File: src/rtl/serial_pkg.sv
// rtl/serial_pkg.sv - shared FSM states, parity modes and parity helper for the serial receiver
package serial_pkg;

   typedef enum logic [2:0] {
      S_IDLE  = 3'd0,
      S_START = 3'd1,
      S_DATA  = 3'd2,
      S_PAR   = 3'd3,
      S_STOP  = 3'd4,
      S_BREAK = 3'd5
   } state_t;

   localparam int PAR_NONE = 0;
   localparam int PAR_EVEN = 1;
   localparam int PAR_ODD  = 2;

   // Parity bit the line must carry so that XOR(data, pbit) matches the mode
   function automatic logic exp_parity(input logic [15:0] i_data, input int i_mode);
      return (i_mode == PAR_ODD) ? ~(^i_data) : ^i_data;
   endfunction

endpackage

File: src/rtl/serial_bit_timer.sv
// rtl/serial_bit_timer.sv - OVS-cycle down-counter with half-bit preload, emits the bit sample strobe
// With OVS = 1 the counter stays at zero and the strobe is permanently high.
module serial_bit_timer #(
   parameter int OVS = 1
)(
   input  logic clk,
   input  logic arst_n,
   input  logic i_load,
   output logic o_strobe
);

   localparam int CW   = (OVS > 1) ? $clog2(OVS) : 1;
   localparam int HALF = (OVS > 1) ? (OVS / 2) - 1 : 0;

   logic [CW-1:0] r_cnt;

   // Preload lands the first strobe OVS/2 cycles after the start edge (mid start bit)
   always_ff @(posedge clk) begin
      if (!arst_n)
         r_cnt <= '0;
      else if (i_load)
         r_cnt <= CW'(HALF);
      else if (r_cnt == '0)
         r_cnt <= CW'(OVS - 1);
      else
         r_cnt <= r_cnt - CW'(1);
   end

   assign o_strobe = (r_cnt == '0);

endmodule

File: src/rtl/serial_rx_param.sv
// rtl/serial_rx_param.sv - parametrised LSB-first async frame receiver with one-entry valid/ready output
// Optional SERIAL_RX_SYNC_EN: 2-flop synchronizer (reset high) on the line ahead of the FSM.
module serial_rx_param
   import serial_pkg::*;
#(
   parameter int DATA_W    = 8,
   parameter int PARITY    = 2,
   parameter int STOP_BITS = 1,
   parameter int OVS       = 1
)(
   input  logic              clk,
   input  logic              arst_n,
   input  logic              in,
   output logic [DATA_W-1:0] out_data,
   output logic              out_valid,
   input  logic              out_ready,
   output logic              perr,
   output logic              ferr,
   output logic              ovr_err,
   output logic              busy
);

   logic w_in;

`ifdef SERIAL_RX_SYNC_EN
   logic [1:0] r_sync;
   always_ff @(posedge clk) begin
      if (!arst_n) r_sync <= 2'b11;
      else         r_sync <= {r_sync[0], in};
   end
   assign w_in = r_sync[1];
`else
   assign w_in = in;
`endif

   state_t            r_state, w_state_next;
   logic [DATA_W-1:0] r_shift, w_shift_next;
   logic [DATA_W:0]   w_shift_in;
   logic [4:0]        r_cnt, w_cnt_next;
   logic              r_perr, w_perr_next;
   logic              r_ferr, w_ferr_next;
   logic              r_done, w_done_next;
   logic              w_timer_load, w_strobe;
   logic [DATA_W-1:0] r_out_data;
   logic              r_out_valid, r_out_perr, r_out_ferr, r_ovr;

   assign w_shift_in = {w_in, r_shift};

   serial_bit_timer #(.OVS(OVS)) u_timer (
      .clk      (clk),
      .arst_n   (arst_n),
      .i_load   (w_timer_load),
      .o_strobe (w_strobe)
   );

   always_ff @(posedge clk) begin
      if (!arst_n) begin
         r_state <= S_IDLE;
         r_shift <= '0;
         r_cnt   <= '0;
         r_perr  <= 1'b0;
         r_ferr  <= 1'b0;
         r_done  <= 1'b0;
      end else begin
         r_state <= w_state_next;
         r_shift <= w_shift_next;
         r_cnt   <= w_cnt_next;
         r_perr  <= w_perr_next;
         r_ferr  <= w_ferr_next;
         r_done  <= w_done_next;
      end
   end

   // IDLE and BREAK look at the line every cycle; the other states only on the strobe
   always_comb begin
      w_state_next = r_state;
      w_shift_next = r_shift;
      w_cnt_next   = r_cnt;
      w_perr_next  = r_perr;
      w_ferr_next  = r_ferr;
      w_done_next  = 1'b0;
      w_timer_load = 1'b0;
      case (r_state)
         S_IDLE: if (!w_in) begin
            w_timer_load = 1'b1;
            w_perr_next  = 1'b0;
            w_ferr_next  = 1'b0;
            w_cnt_next   = '0;
            w_state_next = (OVS == 1) ? S_DATA : S_START;
         end
         S_START: if (w_strobe) w_state_next = w_in ? S_IDLE : S_DATA;
         S_DATA: if (w_strobe) begin
            w_shift_next = w_shift_in[DATA_W:1];
            if (r_cnt == 5'(DATA_W - 1)) begin
               w_cnt_next   = '0;
               w_state_next = (PARITY != PAR_NONE) ? S_PAR : S_STOP;
            end else begin
               w_cnt_next = r_cnt + 5'd1;
            end
         end
         S_PAR: if (w_strobe) begin
            w_perr_next  = (w_in != exp_parity(16'(r_shift), PARITY));
            w_state_next = S_STOP;
         end
         S_STOP: if (w_strobe) begin
            w_ferr_next = r_ferr | ~w_in;
            if (r_cnt == 5'(STOP_BITS - 1)) begin
               w_done_next  = 1'b1;
               w_cnt_next   = '0;
               w_state_next = w_in ? S_IDLE : S_BREAK;
            end else begin
               w_cnt_next = r_cnt + 5'd1;
            end
         end
         S_BREAK: if (w_in) w_state_next = S_IDLE;
         default: w_state_next = S_IDLE;
      endcase
   end

   // A completed frame may replace the held one only if the slot is empty or drains this cycle
   always_ff @(posedge clk) begin
      if (!arst_n) begin
         r_out_data  <= '0;
         r_out_valid <= 1'b0;
         r_out_perr  <= 1'b0;
         r_out_ferr  <= 1'b0;
         r_ovr       <= 1'b0;
      end else begin
         r_ovr <= 1'b0;
         if (r_done) begin
            if (!r_out_valid || out_ready) begin
               r_out_data  <= r_shift;
               r_out_perr  <= r_perr;
               r_out_ferr  <= r_ferr;
               r_out_valid <= 1'b1;
            end else begin
               r_ovr <= 1'b1;
            end
         end else if (r_out_valid && out_ready) begin
            r_out_valid <= 1'b0;
         end
      end
   end

   assign out_data  = r_out_data;
   assign out_valid = r_out_valid;
   assign perr      = r_out_perr;
   assign ferr      = r_out_ferr;
   assign ovr_err   = r_ovr;
   assign busy      = (r_state != S_IDLE);

endmodule

File: config.mk
export PLATFORM = ihp-sg13g2
export DESIGN_NAME = serial_rx_param
export DESIGN_NICKNAME = d
export VERILOG_FILES = /design/src/rtl/serial_pkg.sv /design/src/rtl/serial_bit_timer.sv /design/src/rtl/serial_rx_param.sv
export SDC_FILE = /design/constraint.sdc
export NUM_CORES = 1
export LEC_CHECK = 0
export BUFFER_PORTS_ARGS = -buffer_cell sg13g2_buf_2
export CORE_ASPECT_RATIO = 0.6
export CORE_MARGIN = 20
export CORE_UTILIZATION = 30
export CTS_CLUSTER_DIAMETER = 150
export DETAILED_ROUTE_END_ITERATION = 10
export PLACE_DENSITY = 0.53
export SETUP_SLACK_MARGIN = 0.3
export SLEW_MARGIN = 20
export SYNTH_ARGS = -nofsm -noshare
export SYNTH_HDL_FRONTEND = slang
export SYNTH_SLANG_ARGS = --single-unit
File: constraint.sdc
create_clock -name clk -period 1.6 [get_ports clk]
set_input_delay 0.32 -clock clk [delete_from_list [all_inputs] [get_ports clk]]
set_output_delay 0.32 -clock clk [all_outputs]
set_load 0.01 [all_outputs]
==> results.yml, run 1 <==
run_status:
  status: "complete, no violations"
sta:
  tns_ps: 0
  fin_skew_ps: 4.64
  period_needed_ps: 1200
  finalSetupViolations: 0
  max_slew.worst_pin.slew_ps: 238
  final-max-slew-violation-count: 0
  hold_viol: 0
  fin_crit_sh_pct: 74.9
  rsz0062_at_grt: "false"
  whs_ps: 294
  drv_fanout: 0
  timing.fmax_mhz: 835
  slew_headroom_pct: 90.5
finish:
  areaGrowthSynthToFinish_pct: 13.9
  drive_above_1_share_pct: 12.9
  antenna_cells: 0
  finalNetCount: 246
  final_area_sq_um: 3580
  final_cells: 240
  fill_cells: 650
global_route:
  grt_pass1_wl_um: 8330
  grt_start_max_net_pins: 9
  grt_overflow_total: 0
  grt_use_total_pct: 3.79
  grt_pass1_vias: 1361
  antenna_found_initial: 0
detailed_routing:
  first_pass_iters: 5
  wl_um: 5230
  wl_per_cell_um: 21.8
  viasPerCell: 5.45
  drt_iter0_drc: 51
  drc_errors: 0
  vias: 1309
  antenna_left: 0
setup_path:
  cp.required_ps: 1280
  startpoint_type: "flop"
  slowest_delay_ps: 250
  critPathKind: "reg2out"
  worst_ep_arrival_time_ps: 880
  reg2regPathDepth: 5
  endpoint_kind: "primary output"
  worstPathCellList: "nor2_1, nand2_1, buf_2"
  crit_slowest_cell: "dfrbpq_1"
  cp_max_fo: 7
floorplanning:
  tap_cells: 0
  start_util_pct: 31.6
  fp.dieH_um: 119
  die_area_sq_um: 20500
  io_pins: 17
  fp-row-count: 20
  die_x_um: 172
  coreArea_sq_um: 9940
placed_design:
  place_inst: 230
  postPlaceCellArea_sq_um: 3440
  finalWeightedCongestion: 0.469
  place_hpwl_um: 4040
  port_buffers: 16
synthesis:
  synth_most_common_cell: "dfrbpq_1"
  synth-seq-cells: 32
  ys.flop_type: "dfrbpq_1"
  synth_cell_type_count: 32
  yosys_warnings: 1
  syn_area_sq_um: 3140
  ys_top_cells_by_count: "32 x dfrbpq_1, 19 x nand2_1, 17 x a21oi_1"
  synth_top_area_share_pct: 49.9
  netlist_top_cells_area: "dfrbpq_1 50%, mux2_1 6.4%, a21oi_1 4.9%"
  synth_cells: 181
  syn_avg_cell_area_sq_um: 17.4
  yosys.area.top_type: "dfrbpq_1"
  synth_seq_area_share_pct: 49.9
min_path:
  hold_path_depth: 2
  hold_class: "reg2reg"
power_and_ir_drop:
  p_leak_nw: 408
  irDropWorstVdd_v: 0.00810
  p_per_area_nw_per_um2: 571
clocking:
  cts_tree: "built"
  cts-root-buf: "buf_4"
  cts_sinks: 32
  cts_buffers: 9
  clockBufferDepth: 2
  cts.clk_slew.worst_paths_ps: 40
  worstSkewPairLatency_ps: 220
  htree_levels: 3
flow_run:
  drv_cap: 0
cells in the final DEF, fill, tap and decap left out, types with 5 or more instances in the layout:
cell type and n:
nor2b_1 8, buf_2 17, nor2_1 8, mux2_1 11
buf_1 12, buf_4 9, tiehi 32, dfrbpq_1 31
inv_1 5, nand3_1 11, o21ai_1 11, xnor2_1 7
a21oi_1 17, nand2_1 19, and2_1 11
metrics by stage:
step / power, W / utilization, % / setup WS [ps]
after floorplan: 0.00162 / - / 558
after global routing: 0.00214 / 36.0 / 338
after CTS: 0.00204 / 35.9 / 372
final: 0.00204 / 36.0 / 402
after detailed placement: 0.00165 / 34.6 / 279
after global placement: 0.00166 / 34.6 / 308
worst max-delay path: cells and delay by family, from the launching register on:
family	cells	cell delay [ps]
simple gates	2	290
flops	1	250
buf+inv	1	120
timing repair:
action / 4_1_cts / 5_1_grt
gates resized for setup: 0 / 1
endpoints found under the setup margin: 0 / 2
setup buffers: 0 / 1
hold buffers: 0 / 0
logic make-up after synthesis:
logic type / count (synthesis) / synth area share, %
buffers and inverters: 15 / 6.00
and+or+nand+nor: 78 / 22.4
other: 2 / 0.462
AOI/OAI and AO/OA: 33 / 10.3
DFF: 32 / 49.9
xor gates and xnor gates: 10 / 4.62
muxes: 11 / 6.35
where the power goes:
part	internal (W)	total, W	switching, W
clock network	0.000205	0.000387	0.000182
logic	0.000191	0.000456	0.000264
registers	0.00115	0.00120	0.0000494
per-layer routing:
metal   part of all wire [%]  track usage [%]  up-vias  wire length [um]
Metal1                     -                -      726                 -
Metal4                   1.8                0        0                94
Metal5                     0                0        -                 0
Metal2                    40             7.44      559              2110
Metal3                    58             7.63       24              3020
sequential cells by signal, indices dropped and copies added, names as in the netlist:
name,count
out_data,8
r_shift,8
r_cnt,5
r_state,3
ferr,1
out_valid,1
ovr_err,1
perr,1
r_done,1
r_ferr,1
r_perr,1
u_timer.r_cnt,1
area by class of cell:
| cell class | instances | area [sq um] | share of cell area, % |
|---|---|---|---|
| clock buffers | 9 | 131 | 3.65 |
| multi-input cells | 132 | 1370 | 38.3 |
| tie cells | 33 | 240 | 6.69 |
| inverters | 5 | 27.2 | 0.760 |
| repair buffers | 29 | 241 | 6.74 |
| flip-flops and latches | 32 | 1570 | 43.8 |
worst paths after layout:
check,startpoint,to,slack [ps]
worst max-delay path,r_state[1],busy,400
worst min-delay path,r_ferr,r_ferr,290
worst max register to register,r_state[1],r_shift[5],440
worst min register to register,r_ferr,r_ferr,290
Note: power is estimated with default switching activity, not from simulation.
==> inputs of run 2 (changes only) <==
ABC_AREA = 1   (was not set)
PLACE_DENSITY = 0.54   (was 0.53)
clock period = 1.2 ns   (was 1.6 ns; I/O delays follow)
==> run 2 against run 1 <==
Cell count increased by 21%; non-clock buffer count grew 35; via count rose by 11%; hold slack worse by 48 ps; register-to-register slack worse by 280 ps; critical path depth up 5; sequential power increased by 48%; cell area rose by 9.5%.
==> results.yml, run 2 <==
sta:
  tns_ps: 0
  rsz0062_at_grt: "true"
  fin_skew_ps: 7.78
  slew_headroom_pct: 92.7
  period_needed_ps: 1040
  fin_crit_sh_pct: 86.8
  timing.fmax_mhz: 960
  whs_ps: 245
  drv_fanout: 0
  hold_viol: 0
  finalSetupViolations: 0
  max_slew.worst_pin.slew_ps: 184
  final-max-slew-violation-count: 0
clocking:
  cts_tree: "built"
  cts.clk_slew.worst_paths_ps: 40
  hold_buffers: 0
  cts-root-buf: "buf_4"
  cts_buffers: 9
  worstSkewPairLatency_ps: 220
  cts_sinks: 32
  clockBufferDepth: 2
  htree_levels: 3
synthesis:
  ys_top_cells_by_count: "32 x dfrbpq_1, 28 x a21oi_1, 26 x o21ai_1"
  ys.flop_type: "dfrbpq_1"
  syn_area_sq_um: 2910
  synth_seq_area_share_pct: 53.9
  synth_cells: 186
  synth_most_common_cell: "dfrbpq_1"
  synth_cell_type_count: 24
  yosys_warnings: 1
  syn_avg_cell_area_sq_um: 15.6
  synth_top_area_share_pct: 53.9
  yosys.area.top_type: "dfrbpq_1"
  synth-seq-cells: 32
  netlist_top_cells_area: "dfrbpq_1 54%, a21oi_1 8.7%, o21ai_1 8.1%"
finish:
  final_common_cell: "buf_1"
  finalNetCount: 290
  antenna_cells: 0
  areaGrowthSynthToFinish_pct: 34.7
  drive_above_1_share_pct: 24.4
  final_area_sq_um: 3920
  final_cell_mix: "44 x buf_1, 32 x tiehi, 26 x o21ai_1"
setup_path:
  cp.required_ps: 1300
  slowest_delay_ps: 210
  cp_max_fo: 4
  cp_top_family: "simple AND/OR/NAND/NOR gates"
  crit_slowest_cell: "dfrbpq_2"
  critPathKind: "reg2reg"
  crit_buf_inv: 1
  worst_ep_arrival_time_ps: 1150
  worstPathCellList: "inv_4, nand3_1, o21ai_1, nor2_2, nor2b_2, nand2_2, xnor2_1, nor2_1"
  endpoint_kind: "flop"
  startpoint_type: "flop"
floorplanning:
  tap_cells: 0
  fp-row-count: 19
  io_pins: 17
  fp.dieH_um: 116
  coreArea_sq_um: 9100
  start_util_pct: 32.0
  die_x_um: 167
  die_area_sq_um: 19400
placed_design:
  place_hpwl_um: 3720
  finalWeightedCongestion: 0.460
  port_buffers: 16
  postPlaceCellArea_sq_um: 3310
power_and_ir_drop:
  irDropWorstVdd_v: 0.00894
  p_leak_nw: 339
  p_per_area_nw_per_um2: 853
global_route:
  grt_overflow_total: 0
  grt_pass1_wl_um: 8610
  grt_use_total_pct: 3.87
  grt_start_max_net_pins: 9
  antenna_found_initial: 0
  grt_pass1_vias: 1494
detailed_routing:
  wl_per_cell_um: 18.1
  vias: 1450
  viasPerCell: 4.98
  antenna_left: 0
  wl_um: 5280
  drt_iter0_drc: 37
  drc_errors: 0
  first_pass_iters: 4
min_path:
  hold_class: "in2reg"
run_status:
  status: "complete, no violations"
flow_run:
  drv_cap: 0
## run 2: cell count changes in the layout (fill, tap and decap cells not counted), sizes merged, moves of 4 or more
cell   change
o21ai     +15
or3        -4
mux2      -11
nor2       +7
nand2      -7
buf       +42
a21oi     +11
and2      -11
nor2b      -8
inv       +24
## run 2: cells by family (layout without fill, tap and decap cells)
kind of cell	count (synthesis)	count (layout)	synth area share, %
AO/OA/AOI/OAI	54	54	16.8
AND/OR/NAND/NOR	54	54	16.6
buffers and inverters	35	109	7.67
flip-flops	32	32	53.9
XOR/XNOR	9	9	4.49
other	2	33	0.499
## run 2: path summary, 6_finish.rpt
path / slack [ps] / cells past startpoint / start / to
max: 160 / 8 / r_state[1] / r_cnt[4]
min: 250 / 3 / out_ready / ovr_err
max reg2reg: 160 / 8 / r_state[1] / r_cnt[4]
min reg2reg: 290 / 2 / out_data[1] / out_data[1]
## run 2: per-stage QoR
step / total power [W] / cells / worst slack [ps] / utilization [%]
2_1_floorplan: 0.00228 / 217 / 210 / -
3_3_place_gp: 0.00247 / 237 / 105 / 36.4
3_5_place_dp: 0.00247 / 237 / 89.8 / 36.4
4_1_cts: 0.00320 / 275 / 173 / 40.5
5_1_grt: 0.00357 / 291 / 22.1 / 43.1
6_report: 0.00334 / 291 / 158 / 43.1
## run 2: area by class of cell
| cell class | count | area (sq um) |
|---|---|---|
| timing repair buffer | 64 | 572 |
| sequential | 32 | 1590 |
| tie | 33 | 240 |
| multi-input combinational | 117 | 1150 |
| clock buffer | 16 | 181 |
| inverter | 29 | 185 |
| fill | 577 | 5180 |
## run 2: worst min-delay path, cell delays in order
cell      delay [ps]
buf_2             50
nand2b_1          90
nor3_1            40
## run 2: layer usage
layer   track usage [%]  routed length [um]
Metal4                0                  48
Metal3             7.05                2610
Metal5                0                   0
Metal2             8.61                2620
## run 2: what timing repair did
action,4_1_cts,5_1_grt
gates resized for setup,12,24
setup buffers,22,16
endpoints found under the setup margin,18,25
pin swaps,9,12
endpoints found under the hold margin,0,0
## run 2: where the power goes
part / switching, W / internal (W)
Combinational: 0.000515 / 0.000441
Clock: 0.000267 / 0.000339
Sequential: 0.0000991 / 0.00168
==> inputs of run 3 (changes only) <==
RECOVER_POWER = 25   (was not set)
==> run 3 against run 2 <==
Clock power is essentially flat; cell area shrank 0.46%; die area is the same; cell count is the same; global-route usage is the same; register-to-register slack is essentially flat; fmax is essentially flat; critical endpoint unchanged; largest power group unchanged.
==> results.yml, run 3 (same netlist as run 2, synthesis figures left out) <==
run_status:
  status: "complete, no violations"
sta:
  rsz0062_at_grt: "true"
  fin_skew_ps: 8.38
  max_slew.worst_pin.slew_ps: 192
  slew_headroom_pct: 92.3
  hold_viol: 0
  fin_crit_sh_pct: 86.8
  final-max-slew-violation-count: 0
  tns_ps: 0
  final.setup.worst_slack_ps: 159
  timing.fmax_mhz: 960
  period_needed_ps: 1040
  drv_fanout: 0
  finalSetupViolations: 0
setup_path:
  endpoint_kind: "flop"
  cp.required_ps: 1300
  cp_max_fo: 5
  rrSetupSlack_ps: 160
  reg2reg_to: "r_cnt[4]"
  worstReg2RegStart: "r_state[0]"
  critPathKind: "reg2reg"
  startpoint_type: "flop"
  reg2regPathDepth: 8
  worst_ep_arrival_time_ps: 1150
detailed_routing:
  wl_um: 5280
  antenna_left: 0
  viasPerCell: 4.97
  first_pass_iters: 4
  vias: 1445
  drc_errors: 0
  wl_per_cell_um: 18.1
  drt_iter0_drc: 40
finish:
  areaGrowthSynthToFinish_pct: 34.1
  fill_cells: 578
  seq_area_sq_um: 1590
  drive_above_1_share_pct: 21.0
  finalNetCount: 290
  finish.utilization_pct: 42.9
  multi_input_area_sq_um: 1150
  antenna_cells: 0
  final_cell_mix: "54 x buf_1, 32 x tiehi, 26 x o21ai_1"
  final_common_cell: "buf_1"
  final_area_sq_um: 3900
placed_design:
  place_ws_ps: 89.8
  port_buffers: 16
  place_hpwl_um: 3720
  postPlaceCellArea_sq_um: 3310
  finalWeightedCongestion: 0.460
clocking:
  cts_tree: "built"
  hold_buffers: 0
  worstSkewPairLatency_ps: 220
  htree_levels: 3
  cts_sinks: 32
  cts-root-buf: "buf_4"
  cts_buffers: 9
  cts.clk_slew.worst_paths_ps: 40
  clockBufferDepth: 2
floorplanning:
  start_util_pct: 32.0
  io_pins: 17
  die_x_um: 167
  die_area_sq_um: 19400
  coreArea_sq_um: 9100
  fp-row-count: 19
  fp.dieH_um: 116
  tap_cells: 0
power_and_ir_drop:
  clkPwrFrac_pct: 18.2
  p_sw_share_pct: 26.4
  p_comb_share_pct: 28.5
  irDropWorstVdd_v: 0.00914
  seqPwrFrac_pct: 53.3
  p_int_w: 0.00246
  p_leak_nw: 339
  p_per_area_nw_per_um2: 857
  power_switching_w: 0.000883
min_path:
  holdPathEnd: "ovr_err"
  hold_class: "in2reg"
  hp-start: "out_ready"
  hold_path_depth: 3
global_route:
  grt_overflow_total: 0
  antenna_found_initial: 0
  grt_start_max_net_pins: 9
  grt_pass1_vias: 1494
  grt_pass1_wl_um: 8610
  grt_use_total_pct: 3.87
flow_run:
  drv_cap: 0
[run 3: metrics by stage]
step | instances | total power, W | hold slack [ps]
2_1_floorplan | 217 | 0.00228 | 263
3_3_place_gp | 237 | 0.00247 | 280
3_5_place_dp | 237 | 0.00247 | 278
4_1_cts | 275 | 0.00320 | 224
5_1_grt | 291 | 0.00357 | 229
6_report | 291 | 0.00334 | 245
[run 3: how the worst max path moves through the flow]
stage	startpoint	to	cells after the start
detailed placement	in	r_state[1]	9
CTS	r_cnt[0]	r_state[1]	9
floorplan	r_state[1]	r_cnt[4]	9
global route	r_cnt[0]	r_state[1]	9
global placement	r_cnt[0]	r_state[1]	9
finish	r_state[0]	r_cnt[4]	8
[run 3: area by class of cell]
class / count / share of cell area, %
clock buffer: 16 / 4.65
inverter: 29 / 4.74
multi-input combinational: 117 / 29.6
tie: 33 / 6.14
sequential: 32 / 40.7
timing repair buffer: 64 / 14.2
[run 3: worst max-delay path: stages (launching register included)]
cell and delay [ps]:
dfrbpq_2 200, inv_4 40, nand3_1 140, nor2_2 140, nor2_2 100, nor2b_2 100
nand2_2 60, xnor2_1 90, nor2_1 50
[run 3: power groups by stage]
stage	combinational (W)	clock (W)	sequential, W
floorplan	0.000506	0	0.00177
detailed placement	0.000667	0	0.00180
global route	0.00108	0.000687	0.00179
global placement	0.000665	0	0.00180
finish	0.000952	0.000608	0.00178
CTS	0.000787	0.000635	0.00178
[run 3: metal layers]
| layer | global-route usage [%] | vias up | wire, um |
|---|---|---|---|
| Metal1 | - | 812 | - |
| Metal2 | 8.61 | 623 | 2650 |
| Metal3 | 7.05 | 10 | 2590 |
| Metal4 | 0 | 0 | 30 |
| Metal5 | 0 | - | 0 |
[run 3: what timing repair did]
item	4_1_cts	5_1_grt
endpoints found under the setup margin	18	25
pin swaps	9	12
setup buffers	22	16
resized for setup	12	24
